<file path="src/rtl/pic_inta_sequencer.sv">
// CPU-side 8259 interrupt-acknowledge sequencer: two-pulse INTA cycle, vector capture, valid/ready hand-off.
// Optional PIC_INTA_STATS_EN adds saturating ack_count/spur_count outputs.
module pic_inta_sequencer #(
    parameter int unsigned PULSE_W = 4,
    parameter int unsigned GAP_W   = 2
) (
    input  logic        clk,
    input  logic        rst_n,
    input  logic        pic_int,
    input  logic        enable,
    input  logic [7:0]  pic_data,
    output logic        pic_inta_n,
    output logic        vec_valid,
    output logic [7:0]  vec_data,
    input  logic        vec_ready,
    output logic        busy,
    output logic        spurious
`ifdef PIC_INTA_STATS_EN
    ,
    output logic [15:0] ack_count,
    output logic [15:0] spur_count
`endif
);

    localparam int unsigned MAX_W = (PULSE_W > GAP_W) ? PULSE_W : GAP_W;
    localparam int unsigned CW    = $clog2(MAX_W + 1);
    localparam logic [CW-1:0] PULSE_LD = CW'(PULSE_W - 1);
    localparam logic [CW-1:0] GAP_LD   = CW'(GAP_W - 1);

    typedef enum logic [2:0] {
        IDLE,
        SYNC,
        P1_LOW,
        GAP1,
        P2_LOW,
        HOLD,
        RECOVER
    } state_t;

    state_t        state;
    logic [CW-1:0] cnt;
    logic          int_meta;
    logic          int_s;

    always_ff @(posedge clk or negedge rst_n) begin
        if (!rst_n) begin
            int_meta <= 1'b0;
            int_s    <= 1'b0;
        end else begin
            int_meta <= pic_int;
            int_s    <= int_meta;
        end
    end

    // Outputs are registered from the next state, so each pulse width is exactly the count loaded on entry plus one.
    always_ff @(posedge clk or negedge rst_n) begin
        if (!rst_n) begin
            state      <= IDLE;
            cnt        <= '0;
            pic_inta_n <= 1'b1;
            vec_valid  <= 1'b0;
            vec_data   <= '0;
            busy       <= 1'b0;
            spurious   <= 1'b0;
        end else begin
            spurious <= 1'b0;
            case (state)
                IDLE: begin
                    if (int_s && enable) begin
                        state <= SYNC;
                        busy  <= 1'b1;
                    end
                end
                SYNC: begin
                    if (int_s) begin
                        state      <= P1_LOW;
                        cnt        <= PULSE_LD;
                        pic_inta_n <= 1'b0;
                    end else begin
                        state    <= IDLE;
                        busy     <= 1'b0;
                        spurious <= 1'b1;
                    end
                end
                P1_LOW: begin
                    if (cnt != '0) begin
                        cnt <= cnt - 1'b1;
                    end else begin
                        state      <= GAP1;
                        cnt        <= GAP_LD;
                        pic_inta_n <= 1'b1;
                    end
                end
                GAP1: begin
                    if (cnt != '0) begin
                        cnt <= cnt - 1'b1;
                    end else begin
                        state      <= P2_LOW;
                        cnt        <= PULSE_LD;
                        pic_inta_n <= 1'b0;
                    end
                end
                P2_LOW: begin
                    if (cnt != '0) begin
                        cnt <= cnt - 1'b1;
                    end else begin
                        state      <= HOLD;
                        pic_inta_n <= 1'b1;
                        vec_data   <= pic_data;
                        vec_valid  <= 1'b1;
                    end
                end
                HOLD: begin
                    if (vec_ready) begin
                        state     <= RECOVER;
                        cnt       <= GAP_LD;
                        vec_valid <= 1'b0;
                    end
                end
                RECOVER: begin
                    if (cnt != '0) begin
                        cnt <= cnt - 1'b1;
                    end else begin
                        state <= IDLE;
                        busy  <= 1'b0;
                    end
                end
                default: begin
                    state      <= IDLE;
                    pic_inta_n <= 1'b1;
                    vec_valid  <= 1'b0;
                    busy       <= 1'b0;
                end
            endcase
        end
    end

`ifdef PIC_INTA_STATS_EN
    always_ff @(posedge clk or negedge rst_n) begin
        if (!rst_n) begin
            ack_count  <= '0;
            spur_count <= '0;
        end else begin
            if (state == HOLD && vec_ready && ack_count != 16'hFFFF)
                ack_count <= ack_count + 16'd1;
            if (state == SYNC && !int_s && spur_count != 16'hFFFF)
                spur_count <= spur_count + 16'd1;
        end
    end
`endif

endmodule

</file>
<file path="config.mk">
export PLATFORM = ihp-sg13g2
export DESIGN_NAME = pic_inta_sequencer
export DESIGN_NICKNAME = d
export VERILOG_FILES = /design/src/rtl/pic_inta_sequencer.sv
export SDC_FILE = /design/constraint.sdc
export NUM_CORES = 1
export LEC_CHECK = 0
export BUFFER_PORTS_ARGS = -buffer_cell sg13g2_buf_2
export CAP_MARGIN = 20
export CORE_MARGIN = 22
export CORE_UTILIZATION = 36
export CTS_CLUSTER_DIAMETER = 120
export CTS_CLUSTER_SIZE = 5
export DETAILED_ROUTE_END_ITERATION = 12
export PLACE_DENSITY = 0.56
export REMOVE_ABC_BUFFERS = 1
export SETUP_SLACK_MARGIN = 0.1
export SYNTH_ARGS = -nofsm -noshare
export SYNTH_HDL_FRONTEND = slang
export SYNTH_SLANG_ARGS = --single-unit
</file>
<file path="constraint.sdc">
create_clock -name clk -period 1.9 [get_ports clk]
set_input_delay 0.38 -clock clk [delete_from_list [all_inputs] [get_ports clk]]
set_output_delay 0.38 -clock clk [all_outputs]
set_load 0.02 [all_outputs]
</file>
==> results of run 1 <==
==> routing by layer <==
| layer | wire length, um | up-vias |
|---|---|---|
| Metal4 | 105 | 0 |
| Metal2 | 1650 | 395 |
| Metal1 | - | 447 |
| Metal5 | 0 | - |
| Metal3 | 1740 | 25 |
==> final cells by class <==
type,count,share of cell area [%]
clock buffer,5,3.37
multi-input combinational,71,36.7
sequential,20,45.5
timing repair buffer,31,12.5
inverter,8,2.02
==> power groups by stage <==
stage	logic, mW	clock network, mW	registers (mW)
floorplan	0.293	0	0.947
global placement	0.553	0	0.878
detailed placement	0.558	0	0.881
CTS	0.562	0.196	0.875
global route	0.614	0.211	0.889
finish	0.556	0.188	0.875
==> path summary, 6_finish.rpt <==
path / slack (ns) / from / endpoint
max in group asynchronous: 1.19 / rst_n / vec_data[0]
setup reg to reg: 0.72 / cnt[1] / vec_data[4]
hold reg to reg: 0.19 / int_meta / int_s
hold / removal: 0.19 / int_meta / int_s
min in group asynchronous: 0.42 / rst_n / spurious
setup / recovery: 0.72 / cnt[1] / vec_data[4]
==> cells by family after synthesis <==
group                     count (synthesis)  synth area share (%)
muxes                                    11                  10.9
xor gates and xnor gates                  1                 0.784
AOI/OAI and AO/OA                        26                  14.6
and+or+nand+nor                          33                  16.5
buffers and inverters                    12                  4.31
DFF                                      20                  52.9
==> through the flow <==
step                hold WS, ns  cells
floorplan                 0.184     99
global placement          0.186    130
detailed placement        0.184    130
CTS                       0.195    135
global route              0.199    135
finish                    0.195    135
==> cell usage after synthesis <==
| cell | instances |
|---|---|
| dfrbpq_1 | 20 |
| mux2_1 | 10 |
| o21ai_1 | 9 |
| inv_1 | 8 |
| a21oi_1 | 7 |
| nor2_1 | 7 |
| nand2_1 | 6 |
| a22oi_1 | 4 |
| nor2b_1 | 4 |
| nor3_1 | 4 |
| a21o_1 | 3 |
| buf_1 | 3 |
| nand2b_1 | 3 |
| nor4_1 | 3 |
| a221oi_1 | 2 |
| a21oi_2 | 1 |
| buf_4 | 1 |
| mux2_2 | 1 |
| nand3b_1 | 1 |
| nand4_1 | 1 |
| nor3_2 | 1 |
| or2_1 | 1 |
| or3_1 | 1 |
| or4_2 | 1 |
| xnor2_1 | 1 |
==> state kept, by name (all words and copies together) (netlist names) <==
name        cells
busy            1
cnt             3
int_meta        1
int_s           1
pic_inta_n      1
spurious        1
state           3
vec_data        8
vec_valid       1
==> worst max-delay path, stage by stage (launching register included) <==
cell,delay [ns]
dfrbpq_1,0.24
or3_1,0.24
nor3_2,0.34
mux2_1,0.24
==> flow_metrics.tcl, run 1 <==
set metrics [dict create \
    vdd.ir_drop.worst_v 0.00347 \
    grtUsageTotal_pct 3.76 \
    drive_gt1_share_pct 24.4 \
    antenna_found_initial 0 \
    pwr-share-clk_pct 11.6 \
    design_area_sq_mm 0.00216 \
    post-route-drc-count 0 \
    ff_latch_area_sq_um 980 \
    p_comb_share_pct 34.3 \
    endpoint_kind "flop" \
    grt_overflow 0 \
    path_class "flop to flop" \
    finalHoldViolations 0 \
    fin_crit_sh_pct 62.3 \
    dr_total_vias 867 \
    cts.path.max_buffers 2 \
    final_cell_mix "24 x buf_2, 20 x dfrbpq_1, 10 x mux2_1" \
    power_leakage_nw 179 \
    clkSinkCount 20 \
    drv_fanout 0 \
    netlist.area_leader.share_pct 52.9 \
    r2r_cells 3 \
    area_growth_pct 16.5 \
    routed_wl_um 3500 \
    worst_hold_path.num_cells 0 \
    hpwlAfterDp_um 2750 \
    syn_area_per_cell_sq_um 18.0 \
    fin_ws_ns 0.717 \
    syn_inst 103 \
    dr.pass1.iters 4 \
    seqPwrFrac_pct 54.1 \
    tns_ns 0 \
    synth_cell_type_count 25 \
    n_antenna_cell 0 \
    metal2_usage_pct 8.82 \
    powerDensity_mw_per_mm2 751 \
    fin_util_pct 44.3 \
    status "finished, final reports clean" \
    multi_input_area_sq_um 791 \
    io_buffers 24 \
    place.gp.congestion 0.522 \
    avgRoutedWirePerCell_um 25.9 \
    ant_nets 0 \
    clk_latency_ns 0.19 \
    initial_core_util_pct 38.0 \
    h-tree-depth 2 \
    required_ns 1.97 \
    die_area_sq_mm 0.0134 \
    layout_commonest_cell "buf_2" \
    p_sw_mw 0.471 \
    final_nets 150 \
    cts_buffers 5 \
    cts_hold_buf 0 \
    gr-usage-metal3_pct 6.40 \
    synth_seq_cells 20 \
    fillerInstances 304 \
    grt_max_degree 9 \
    pre_cts_slack_ns 0.715 \
    maxSlewViolCount 0 \
    grt_pass1_wl_um 5440 \
    gr-max-usage-layer "Metal2" \
    yosys_warnings 1 \
    path_max_fanout 8 \
    die_x_um 116 \
    fin_crit_ns 1.18 \
    synth_area_leaders "dfrbpq_1 53%, mux2_1 9.8%, o21ai_1 4.4%" \
    startpoint_type "flop" \
    root_buffer "buf_4" \
    use_metal4_pct 0.105 \
    power_mw 1.62 \
    yosys.area.top_type "dfrbpq_1" \
    ys_seq_area_share_pct 52.9 \
    cts_tree "built" \
    drt_iter0_drc 71 \
    tightest_slew_ns 0.477 \
    tap_cells 0 \
    cts_setup_buffers 0 \
    placed_area_sq_mm 0.00208 \
    setup_viol_count_final 0 \
    clk_pin_slew_ns 0.04 \
    p_int_mw 1.15 \
    grt_pass1_vias 870 \
    io_pins 25 \
    max_freq_mhz 845 \
    cts_resized 0 \
    syn-cell-area_sq_mm 0.00185 \
    rows 18 \
    skew_ns 0.00358 \
    via_per_inst 6.42 \
    hp-class "flop to flop" \
    chipHeight_um 116 \
    swShare_pct 29.1 \
    core_sq_mm 0.00487 \
    grt_setup_unrepaired "no" \
    arrival_ns 1.26 \
    cap_viol_max_count 0 \
    maxSlewHeadroom_pct 81.0 \
]
Power figures use the tool's default switching activity.
==> run 2, diff against run 1 <==
Settings changed: ABC_AREA set to 1, PLACE_DENSITY 0.56 to 0.58.
Clock period 1.9 ns to 1 ns, I/O delays scaled along.
==> flow_metrics.tcl, run 2 <==
set metrics [dict create \
    max_freq_mhz 1070 \
    layout_commonest_cell "buf_2" \
    rows 19 \
    io_buffers 24 \
    drv_fanout 0 \
    root_buffer "buf_4" \
    fin_ws_ns 0.0683 \
    grtUsageTotal_pct 3.51 \
    r2r_slack_ns 0.07 \
    hp-start "pic_int" \
    syn_inst 125 \
    grt_pass1_wl_um 5440 \
    tap_cells 0 \
    skew_ns 0.00289 \
    initial_core_util_pct 37.8 \
    pre_cts_slack_ns 0.0599 \
    io_pins 25 \
    final_nets 190 \
    r2r_cells 6 \
    grt_overflow 0 \
    synth_cell_type_count 20 \
    cts_buffers 5 \
    clk_latency_ns 0.18 \
    cts.path.max_buffers 2 \
    antenna_found_initial 0 \
    n_antenna_cell 0 \
    powerDensity_mw_per_mm2 1560 \
    area_growth_pct 22.0 \
    fillerInstances 324 \
    die_area_sq_mm 0.0141 \
    clk_pin_slew_ns 0.04 \
    cap_viol_max_count 0 \
    wl_metal3_um 1600 \
    synth_area_leaders "dfrbpq_1 48%, nand2_1 11%, mux2_1 7.2%" \
    place.gp.congestion 0.496 \
    hold_path_end "int_meta" \
    syn_area_per_cell_sq_um 16.2 \
    metal2Wirelength_um 1990 \
    regMostFlops "vec_data" \
    via_per_inst 5.62 \
    worst_hold_path.num_cells 1 \
    final_cell_mix "29 x buf_2, 21 x nand2_1, 18 x buf_1" \
    maxSlewViolCount 0 \
    ys_seq_area_share_pct 48.5 \
    cp_slowest_stage_delay_ns 0.21 \
    avgRoutedWirePerCell_um 20.9 \
    routed_wl_um 3660 \
    worstPathCellList "buf_1, nor3_2, nor2_1, nor2_2, nand3_1, nand2_2" \
    tns_ns 0 \
    ys_top_cells_by_count "30 x nand2_1, 20 x dfrbpq_1, 12 x nand3_1" \
    crit_buf_inv 1 \
    status "finished, final reports clean" \
    fin_crit_ns 0.932 \
    drive_gt1_share_pct 42.3 \
    grt_setup_unrepaired "yes" \
    vdd.ir_drop.worst_v 0.0188 \
    path_class "flop to flop" \
    startpoint_type "flop" \
    grt_pass1_vias 941 \
    finalHoldViolations 0 \
    wl_metal4_um 72 \
    hp-class "input pin to flop" \
    tightest_slew_ns 0.161 \
    endpoint_kind "flop" \
    chipHeight_um 119 \
    cts_hold_buf 0 \
    post-route-drc-count 0 \
    synth_flop_cell "dfrbpq_1" \
    die_x_um 119 \
    maxSlewHeadroom_pct 93.6 \
    drt_iter0_drc 54 \
    hpwlAfterDp_um 2810 \
    yosys.area.top_type "dfrbpq_1" \
    syn-cell-area_sq_mm 0.00202 \
    grt_max_degree 9 \
    reg_top3 "vec_data: 8 flops, cnt: 3 flops, state: 3 flops" \
    core_sq_mm 0.00534 \
    h-tree-depth 2 \
    synth_seq_cells 20 \
    path_max_fanout 6 \
    netlist.area_leader.share_pct 48.5 \
    dr.pass1.iters 4 \
    synth_most_common_cell "nand2_1" \
    required_ns 1.06 \
    worst_path_max_delay_cell "dfrbpq_2" \
    setup_viol_count_final 0 \
    yosys_warnings 1 \
    path_delay_family "simple AND/OR/NAND/NOR gates" \
    power_leakage_nw 193 \
    arrival_ns 0.99 \
    r2r-start "cnt[0]" \
    rr_endpoint "state[1]" \
    largest_register_ffs 8 \
    dr_total_vias 984 \
    cts_tree "built" \
    ant_nets 0 \
    fin_crit_sh_pct 93.2 \
    clkSinkCount 20 \
]
-- run 2: cell types whose count changed after synthesis, sizes merged, moves of 5 or more --
cell / delta
inv: +5
o21ai: -6
nor2: +9
a21oi: -6
nand3: +12
nand2: +32
-- run 2: repair_timing --
| item | in CTS | in global routing |
|---|---|---|
| resized for setup | 3 | 19 |
| gates cloned | 0 | 0 |
| setup buffers | 3 | 11 |
| setup endpoints to repair | 16 | 17 |
| pin swaps | 1 | 17 |
-- run 2: worst reg2reg max path, stage by stage, from the launching register on --
cell and delay [ns]:
dfrbpq_2 0.21, buf_1 0.08, nor3_2 0.15, nor2_1 0.07
nor2_2 0.12, nand3_1 0.13, nand2_2 0.05
-- run 2: cell type report --
class / instances / area (sq um) / area share [%]
clock buffers: 5 / 72.6 / 2.94
inverters: 13 / 85.3 / 3.46
multi-input cells: 89 / 909 / 36.9
repair buffers: 48 / 408 / 16.6
flip-flops and latches: 20 / 991 / 40.2
-- run 2: where the power goes --
part | internal (mW) | switching [mW]
registers | 1.60 | 0.163
clock network | 0.183 | 0.160
logic | 0.757 | 0.987
total | 2.54 | 1.31
-- run 2: worst max-delay path by stage --
stage	startpoint	to	slack, ns	cells after the start
2_1_floorplan	state[1]	cnt[1]	0.11	9
3_3_place_gp	state[2]	cnt[1]	0.05	7
3_5_place_dp	state[1]	cnt[1]	0.06	9
4_1_cts	cnt[0]	state[1]	0.10	8
5_1_grt	cnt[0]	cnt[1]	0.02	8
6_report	cnt[0]	state[1]	0.07	6
-- run 2: kinds of logic (layout without fill, tap and decap cells) --
logic type | after synthesis | in the layout | synth area share [%]
AO/OA/AOI/OAI | 6 | 6 | 2.78
flip-flops | 20 | 20 | 48.5
AND/OR/NAND/NOR | 74 | 74 | 32.1
multiplexers | 8 | 8 | 7.18
buffers and inverters | 16 | 66 | 8.71
XOR/XNOR | 1 | 1 | 0.718
-- run 2: layer usage --
layer,GRT usage (%),vias to the layer above,part of all wire [%]
Metal1,-,514,-
Metal2,8.64,450,54
Metal3,5.76,20,44
Metal4,0,0,2.0
Metal5,0,-,0
-- run 2: stage by stage --
step / instance area (sq um) / hold slack, ns / instances / total power [mW] / util [%]
after detailed placement: 2220 / 0.185 / 156 / 3.27 / 41.6
after floorplan: 1930 / 0.184 / 122 / 2.79 / -
after global routing: 2470 / 0.0904 / 175 / 4.10 / 46.1
final: 2470 / 0.105 / 175 / 3.85 / 46.1
after global placement: 2220 / 0.184 / 156 / 3.26 / 41.6
after CTS: 2330 / 0.0970 / 164 / 3.66 / 43.5
==> run 3, diff against run 2 <==
Settings changed: ABC_AREA 1 to unset.
==> flow_metrics.tcl, run 3 (synthesized netlist as in run 1, its figures left out) <==
set metrics [dict create \
    fin_util_pct 49.6 \
    avgRoutedWirePerCell_um 24.5 \
    drv_fanout 0 \
    status "finished, final reports clean" \
    fin_crit_ns 0.946 \
    rr_endpoint "cnt[1]" \
    clk_pin_slew_ns 0.04 \
    hpwlAfterDp_um 2910 \
    fillerInstances 284 \
    cts_tree "built" \
    drt_iter0_drc 46 \
    clkSinkCount 20 \
    grtUsageTotal_pct 4.01 \
    hp-start "pic_int" \
    io_pins 25 \
    hold_path_end "int_meta" \
    vdd.ir_drop.worst_v 0.0183 \
    final_nets 169 \
    r2r_cells 5 \
    powerDensity_mw_per_mm2 1380 \
    rows 18 \
    root_buffer "buf_4" \
    dp.cells 146 \
    r2r_slack_ns 0.05 \
    dr.pass1.iters 4 \
    dr_total_vias 922 \
    r2r-start "cnt[0]" \
    finalNonFillerCells 154 \
    cts_hold_buf 0 \
    post-route-drc-count 0 \
    antenna_found_initial 0 \
    required_ns 1.07 \
    reg_top3 "vec_data: 8 flops, cnt: 3 flops, state: 3 flops" \
    ant_nets 0 \
    chipHeight_um 116 \
    tap_cells 0 \
    skew_ns 0.00511 \
    die_area_sq_mm 0.0134 \
    regMostFlops "vec_data" \
    power_mw 3.33 \
    largest_register_ffs 8 \
    grt_max_degree 9 \
    endpoint_kind "flop" \
    max_freq_mhz 1060 \
    cap_viol_max_count 0 \
    grt_pass1_vias 1017 \
    routed_wl_um 3770 \
    cts.path.max_buffers 2 \
    die_x_um 116 \
    fin_crit_sh_pct 94.6 \
    tightest_slew_ns 0.163 \
    startpoint_type "flop" \
    io_buffers 24 \
    final_cell_mix "34 x buf_2, 17 x dfrbpq_1, 13 x buf_1" \
    worst_hold_path.num_cells 1 \
    maxSlewHeadroom_pct 93.5 \
    power_leakage_nw 169 \
    h-tree-depth 2 \
    arrival_ns 1.02 \
    place.gp.congestion 0.543 \
    grt_setup_unrepaired "yes" \
    initial_core_util_pct 38.0 \
    area_growth_pct 30.3 \
    hp-class "input pin to flop" \
    n_antenna_cell 0 \
    path_class "flop to flop" \
    cts_buffers 5 \
    via_per_inst 5.99 \
    maxSlewViolCount 0 \
    grt_overflow 0 \
    layout_commonest_cell "buf_2" \
    drive_gt1_share_pct 35.7 \
    clk_latency_ns 0.19 \
    setup_viol_count_final 0 \
    grt_pass1_wl_um 6030 \
    path_max_fanout 3 \
    finalHoldViolations 0 \
    core_sq_mm 0.00487 \
]
-- run 3: worst max-delay path by stage --
stage / startpoint / endpoint / slack [ns] / cells after the start
floorplan: state[0] / cnt[2] / -0.07 / 4
global placement: cnt[1] / cnt[1] / 0.03 / 4
detailed placement: cnt[1] / cnt[1] / 0.005 / 4
CTS: cnt[0] / cnt[1] / 0.03 / 4
global route: cnt[2] / cnt[1] / -0.02 / 5
finish: cnt[0] / cnt[1] / 0.05 / 5
-- run 3: final cells by class --
class	instances	area (sq um)	share of cell area, %
Sequential cell	20	985	40.9
Timing Repair Buffer	50	474	19.6
Multi-Input combinational cell	71	836	34.7
Clock buffer	5	72.6	3.01
Inverter	8	43.5	1.81
-- run 3: routing by layer --
metal   routed length (um)  track usage [%]  up-vias
Metal4                  57                0        0
Metal2                1850             9.14      419
Metal3                1860             7.11       14
Metal5                   0                0        -
Metal1                   -                -      489
-- run 3: what timing repair did --
item / CTS / global route
setup buffers: 2 / 1
cloned: 0 / 0
pin swaps: 5 / 1
setup endpoints to repair: 16 / 16
gates resized for setup: 9 / 12
-- run 3: report_power, final --
part           total [mW]  switching, mW  internal (mW)
logic                1.34          0.689          0.655
clock network       0.361          0.177          0.184
registers            1.62          0.107           1.52
-- run 3: critical path: stages, from the launching register on --
cell and delay, ns:
dfrbpq_2 0.19, or3_1 0.18, a221oi_1 0.15, buf_2 0.12, a21oi_2 0.04, mux2_2 0.16
-- run 3: stage by stage --
stage / setup TNS (ns) / hold WS [ns] / setup slack (ns) / area, sq um
floorplan: -0.354 / 0.184 / -0.0655 / 1810
global placement: 0 / 0.185 / 0.0277 / 2210
detailed placement: 0 / 0.184 / 0.00522 / 2210
CTS: 0 / 0.0944 / 0.0306 / 2340
global route: -0.0184 / 0.0845 / -0.0184 / 2410
finish: 0 / 0.101 / 0.0540 / 2410
